`src/rtl/axi_write_feeder.sv`:
```
// Stream-to-write-engine feeder: buffers incoming words in a FIFO and issues one
// single-word write request per word to consecutive addresses of a job.
module axi_write_feeder #(
  parameter int DEPTH = 16
) (
  input  logic                     clk,
  input  logic                     rst,
  input  logic                     start_in,
  input  logic [31:0]              base_addr_in,
  input  logic [31:0]              word_count_in,
  input  logic [31:0]              in_data,
  input  logic                     in_valid,
  output logic                     in_ready,
  output logic                     write_en_out,
  output logic [31:0]              write_addr_out,
  output logic [31:0]              write_data_out,
  output logic [31:0]              write_data_len_out,
  input  logic                     write_done_in,
  output logic                     busy_out,
  output logic                     done_out,
  output logic [$clog2(DEPTH):0]   level_out
);

  localparam int AW = $clog2(DEPTH);
  localparam logic [AW:0] FULL_LEVEL = DEPTH[AW:0];

  localparam logic [2:0] S_IDLE      = 3'd0;
  localparam logic [2:0] S_WAIT_DATA = 3'd1;
  localparam logic [2:0] S_ISSUE     = 3'd2;
  localparam logic [2:0] S_WAIT_DONE = 3'd3;
  localparam logic [2:0] S_FINISH    = 3'd4;

  logic [31:0]   mem_q [DEPTH];
  logic [AW-1:0] wr_ptr_q, wr_ptr_d, rd_ptr_q, rd_ptr_d;
  logic [AW:0]   level_q, level_d;
  logic [2:0]    state_q, state_d;
  logic [31:0]   addr_q, addr_d, remaining_q, remaining_d;
  logic [31:0]   data_q, data_d, waddr_q, waddr_d;
  logic          wen_q, wen_d, done_q, done_d, busy_q, busy_d;
  logic          push_s, pop_s;

  // Ready is held low while reset is applied so nothing is pushed into a FIFO being cleared.
  assign in_ready = ~rst & (level_q < FULL_LEVEL);
  assign push_s   = in_valid & in_ready;
  assign pop_s    = (state_q == S_ISSUE);

  // FIFO pointer and occupancy next-state.
  always_comb begin
    wr_ptr_d = push_s ? wr_ptr_q + {{(AW-1){1'b0}}, 1'b1} : wr_ptr_q;
    rd_ptr_d = pop_s  ? rd_ptr_q + {{(AW-1){1'b0}}, 1'b1} : rd_ptr_q;
    case ({push_s, pop_s})
      2'b10:   level_d = level_q + {{AW{1'b0}}, 1'b1};
      2'b01:   level_d = level_q - {{AW{1'b0}}, 1'b1};
      default: level_d = level_q;
    endcase
  end

  // Job sequencing FSM.
  always_comb begin
    state_d     = state_q;
    addr_d      = addr_q;
    remaining_d = remaining_q;
    case (state_q)
      S_IDLE: begin
        if (start_in) begin
          addr_d      = base_addr_in;
          remaining_d = word_count_in;
          state_d     = (word_count_in == 32'd0) ? S_FINISH : S_WAIT_DATA;
        end else begin
          state_d = S_IDLE;
        end
      end
      S_WAIT_DATA: begin
        if (level_q != {(AW+1){1'b0}}) begin
          state_d = S_ISSUE;
        end else begin
          state_d = S_WAIT_DATA;
        end
      end
      S_ISSUE: state_d = S_WAIT_DONE;
      S_WAIT_DONE: begin
        if (write_done_in) begin
          remaining_d = remaining_q - 32'd1;
          addr_d      = addr_q + 32'd4;
          state_d     = (remaining_q == 32'd1) ? S_FINISH : S_WAIT_DATA;
        end else begin
          state_d = S_WAIT_DONE;
        end
      end
      S_FINISH: state_d = S_IDLE;
      default:  state_d = S_IDLE;
    endcase
  end

  // Output registers; address and data are captured on entry to ISSUE and held until the next request.
  always_comb begin
    wen_d   = (state_d == S_ISSUE);
    done_d  = (state_q == S_FINISH);
    busy_d  = (state_d != S_IDLE);
    data_d  = data_q;
    waddr_d = waddr_q;
    if (state_q == S_WAIT_DATA && state_d == S_ISSUE) begin
      data_d  = mem_q[rd_ptr_q];
      waddr_d = addr_q;
    end else begin
      data_d  = data_q;
      waddr_d = waddr_q;
    end
  end

  // FIFO storage; contents need no reset because occupancy gates every read.
  always_ff @(posedge clk) begin
    if (push_s) begin
      mem_q[wr_ptr_q] <= in_data;
    end
  end

  // State and control registers.
  always_ff @(posedge clk or posedge rst) begin
    if (rst) begin
      wr_ptr_q    <= {AW{1'b0}};
      rd_ptr_q    <= {AW{1'b0}};
      level_q     <= {(AW+1){1'b0}};
      state_q     <= S_IDLE;
      addr_q      <= 32'd0;
      remaining_q <= 32'd0;
      data_q      <= 32'd0;
      waddr_q     <= 32'd0;
      wen_q       <= 1'b0;
      done_q      <= 1'b0;
      busy_q      <= 1'b0;
    end else begin
      wr_ptr_q    <= wr_ptr_d;
      rd_ptr_q    <= rd_ptr_d;
      level_q     <= level_d;
      state_q     <= state_d;
      addr_q      <= addr_d;
      remaining_q <= remaining_d;
      data_q      <= data_d;
      waddr_q     <= waddr_d;
      wen_q       <= wen_d;
      done_q      <= done_d;
      busy_q      <= busy_d;
    end
  end

  assign write_en_out       = wen_q;
  assign write_addr_out     = waddr_q;
  assign write_data_out     = data_q;
  assign write_data_len_out = 32'd1;
  assign busy_out           = busy_q;
  assign done_out           = done_q;
  assign level_out          = level_q;

endmodule

```
`config.mk`:
```
export PLATFORM = ihp-sg13g2
export DESIGN_NAME = axi_write_feeder
export DESIGN_NICKNAME = d
export VERILOG_FILES = /design/src/rtl/axi_write_feeder.sv
export SDC_FILE = /design/constraint.sdc
export NUM_CORES = 1
export LEC_CHECK = 0
export BUFFER_PORTS_ARGS = -buffer_cell sg13g2_buf_2
export CORE_MARGIN = 22
export CORE_UTILIZATION = 40
export CTS_BUF_LIST = sg13g2_buf_4 sg13g2_buf_8
export DETAILED_ROUTE_END_ITERATION = 7
export GPL_TIMING_DRIVEN = 0
export RECOVER_POWER = 25
export SYNTH_ARGS = -nofsm -noshare
export SYNTH_HDL_FRONTEND = slang
export SYNTH_SLANG_ARGS = --single-unit
```
`constraint.sdc`:
```
create_clock -name clk -period 8.1 [get_ports clk]
set_input_delay 0.81 -clock clk [delete_from_list [all_inputs] [get_ports clk]]
set_output_delay 0.81 -clock clk [all_outputs]
set_load 0.1 [all_outputs]
```
Yosys cells after proc, flatten, opt, wreduce, memory -nomap -nowiden
Memories as Yosys holds them, arrays and structs flattened. A register that Yosys moved wholly into a read port is not among the register bits.
Cells that the tools add are included.
Widths: inputs -> output; s select.

word-level totals
  flip-flop bits (word level) = 115
  RAM bits = 512
  output and inout port bits = 105
  memories = 1

memories
  memory  depth  width  read ports  clocked after memory_dff  write ports  line  source
  mem_q   16     32     1           1                         1            33    logic [31:0] mem_q [DEPTH];

cells by class
  $add $sub $neg = 6
  magnitude comparators = 1
  eq/ne operators = 10
  mux-type cells = 15
  bitwise operators = 3
  reduce and logical (&&, ||, !) cells = 8

operators by type and width
  operator               number
  $mux 32                4
  $pmux 32 s2            2
  $add 32x3->32 const B  1
  $eq 32x1->1 const B    1
  $logic_not 32->1       1
  $sub 32x1->32 const B  1
  $mux 3                 4
  $pmux 3 s4             1
  $pmux 5 s2             1
  $eq 3x2->1 const B     3
  $add 4x1->4 const B    2
  $add 5x1->5 const B    1
  $lt 5x5->1 const B     1
  $reduce_bool 5->1      1
  $sub 5x1->5 const B    1
  $ne 2x2->1 const B     2
  $reduce_bool 2->1      2
  $eq 3x1->1 const B     1
  $eq 3x3->1 const B     1
  $logic_not 3->1        1
  $reduce_and 3->1       1
  $reduce_bool 3->1      1
  $and 1x1->1            2
  $eq 2x1->1 const B     1
  other kinds (5)        6

Depth between registers and ports, before layout
  depth after elaboration = 6
  gate-level depth with buffers = 11

Worst setup path before layout
Ideal clock, no wire load.

  path type = in2reg
  start point = input port rst
  end point = memory mem_q[8][10]
  setup time = 122 ps
  arrival time = 2417 ps
  setup slack = 5560 ps
  cell stages on the path = 9
  path buffers = 4
  cells stage by stage = nor2_1 -> and2_1 -> buf_2 -> nand3b_1 -> buf_2 -> nor3_1 -> buf_2 -> buf_8 -> mux2_1

on the way
  word-level cells in the longest chain between the ends = 5

ends and longest elaborated chain
  item                          line  source
  start, declared               7     input logic rst,
  $not 1->1                     43    assign in_ready = ~rst & (level_q < FULL_LEVEL);
  $and 1x1->1                   43
  $and 1x1->1                   44    assign push_s = in_valid & in_ready;
  $mux 1                        113   if (push_s) begin
  $mux 1 (not written as such)  114   mem_q[wr_ptr_q] <= in_data;
  end, declared                 33

Every way passes these cells.

Worst setup path in the final report
  start point = input port write_done_in
  end point = register addr_q[4]

on the way
  word-level cells in the longest chain between the ends = 2

ends and longest elaborated chain
  item                               line  source
  start, declared                    18    input logic write_done_in,
  $ne 2x2->1 (no source line)        -
  $reduce_and 3->1 (no source line)  -
  end signal, assigned               137   addr_q <= addr_d;
  end, declared                      37    logic [31:0] addr_q, addr_d, remaining_q, remaining_d;

Every way passes these cells.
A chain may end at the register's enable or synchronous reset.

==> impl_metrics.json <==
{
  "violations": "fanout limit",
  "ys_types": 35,
  "critPathKind": "input pin to flip-flop",
  "fin_area_um2": 65800,
  "syn_area_um2": 56900,
  "synthToLayoutAreaGrowth_pct": 15.5,
  "vias_per_cell": 6.38,
  "globalRouteOverflowTotal": 0,
  "final_util_pct": 46.6,
  "max_clock_freq_mhz": 404,
  "cts_setup_buffers": 0,
  "synth_xor_area_share_pct": 0.306,
  "synth_seq_cells": 659,
  "fp.dieW_um": 421,
  "port_buffers": 140,
  "cts_hold_buf": 0,
  "core-area_um2": 141000,
  "setup.worst_path.end_class": "flip-flop",
  "clk_latency_ns": 0.40,
  "wire_per_inst_um": 40.5,
  "fp.dieH_um": 421,
  "finalPower_mw": 11.9,
  "rsz0062_at_grt": "no",
  "tns_ns": 0,
  "setup_ws_ns": 5.63,
  "nets": 3286,
  "clockBufferDepth": 3,
  "ir_worst_vdd_mv": 3.92,
  "synth.area.mux_share_pct": 29.4,
  "yosysSeqAreaShare_pct": 56.7,
  "ys.flop_type": "dfrbpq_1",
  "ios": 206,
  "grt_max_degree": 17,
  "place_inst": 3082,
  "synth_comb_area_leader": "multiplexers",
  "post-place-ws_ns": 5.34,
  "synth-simple-area-share_pct": 5.18,
  "hp-class": "flip-flop to flip-flop",
  "relSlewSlack_pct": 76.8,
  "pwr_density_cell_nw_per_um2": 181,
  "synthesis.instances": 2218,
  "drcViolationCount": 0,
  "final_antenna_net_count": 0,
  "dpl.hpwl_um": 103000,
  "fanout_violations": 1,
  "std_cell_rows": 99,
  "drv_slew": 0,
  "grt_usage_pct": 9.29,
  "cts_buffers": 100,
  "ctsResizeCount": 0,
  "cts_sinks": 659,
  "cp_max_fo": 8,
  "synth-compound-area-share_pct": 2.80,
  "cts_tree": "built",
  "run_status": "finished, violations left",
  "clock-root-buffer": "buf_8",
  "timing.final.hold_violations": 0,
  "grt_pass1_wl_um": 185000,
  "skew_ns": 0.0197,
  "antenna_found_initial": 3,
  "dr.pass1.iters": 5,
  "fin_crit_sh_pct": 30.5,
  "finalSetupViolCount": 0,
  "ys_warn_count": 1,
  "worst_ep_required_time_ns": 8.34,
  "final_cells": 3198,
  "vias": 20400,
  "drtIter0Drc": 1118,
  "leakage_nw": 5090,
  "worst_pin_slew_ns": 0.582,
  "min_period_ns": 2.47,
  "routed_wl_um": 129000,
  "num_tap_cells": 0,
  "placed_area_um2": 63500,
  "timing.hold.ws_ns": 0.311,
  "place_congestion": 0.517,
  "initial_utilization_pct": 40.4,
  "syn_avg_cell_area_um2": 25.7,
  "htree_levels": 4,
  "worstPathArrival_ns": 2.72,
  "start_kind": "input pin",
  "antenna_cells": 0,
  "grt_pass1_vias": 21800,
  "drive_above_1_share_pct": 9.04,
  "cap_violations": 0,
  "clk_pin_slew_worst_paths_ns": 0.04,
  "dieArea_um2": 177000
}
## area by class of cell
cell class	count	area, um2
fillers	7826	75200
flip-flops and latches	659	32300
multi-input cells	1218	21500
tie cells	544	3950
plain buffers	310	2720
clock buffers	113	2670
repair buffers	323	2510
inverters	29	158
clock inverters	2	16.3
## Yosys cell counts (all sizes together) (26+ instances only)
cell      n  share of area, %
nor2     61              0.78
mux2    587                19
nand2    34              0.43
o21ai    71               1.1
nand3    33              0.53
inv      29              0.28
mux4    160                11
nor4     28              0.69
buf     310               5.3
a21oi    43              0.69
dfrbpq  659                57
nor3     26              0.44
## cell families (layout without fill, tap and decap cells)
family                 count (synthesis)  count (layout)
flip-flops                           659             659
AND/OR/NAND/NOR                      300             300
other                                  2             544
AO/OA/AOI/OAI                        159             159
buffers and inverters                339             777
XOR/XNOR                              12              12
multiplexers                         747             747
## critical path: stages
cell and delay [ns]:
buf_1 0.20, inv_1 0.21, nor2_1 0.09, buf_1 0.25, or2_1 0.14, buf_2 0.09
buf_8 0.08, buf_1 0.24, buf_2 0.19, buf_1 0.26, a22oi_1 0.14
## per-layer routing
metal / wire [um] / track usage [%]
Metal5: 109 / 0
Metal2: 67100 / 22.3
Metal4: 3600 / 0.278
Metal3: 58600 / 15.3
## state kept, by name, indices dropped and copies added (netlist names), 3 cells and up
signal,count
write_data_out,32
rd_ptr_q,4
wr_ptr_q,4
level_out,5
addr_q,32
write_addr_out,32
mem_q,512
state_q,3
remaining_q,32
## layout by cell type, fill, tap and decap left out, drive strengths merged, types with 10 or more instances in the layout
| cell | count |
|---|---|
| a21o | 10 |
| a21oi | 43 |
| a221oi | 15 |
| a22oi | 20 |
| and2 | 15 |
| and3 | 10 |
| buf | 746 |
| dfrbpq | 659 |
| inv | 31 |
| mux2 | 587 |
| mux4 | 160 |
| nand2 | 34 |
| nand2b | 20 |
| nand3 | 33 |
| nand3b | 10 |
| nand4 | 24 |
| nor2 | 61 |
| nor3 | 26 |
| nor4 | 28 |
| o21ai | 71 |
| or3 | 10 |
| or4 | 11 |
| tiehi | 513 |
| tielo | 31 |
## worst paths after layout
kind,from,endpoint,slack (ns),cells past startpoint
setup reg to reg,rd_ptr_q[0],write_data_out[16],5.75,7
hold / removal,remaining_q[12],remaining_q[12],0.31,2
hold reg to reg,remaining_q[12],remaining_q[12],0.31,2
min in group asynchronous,rst,wr_ptr_q[3],1.20,4
max in group asynchronous,rst,write_addr_out[2],5.87,7
setup / recovery,write_done_in,addr_q[4],5.63,11
## where the power goes
part           internal (mW)  switching [mW]
Combinational           1.85            1.99
Clock                   1.03           0.842
Sequential              5.85           0.363
(Power assumes the default switching activity.)
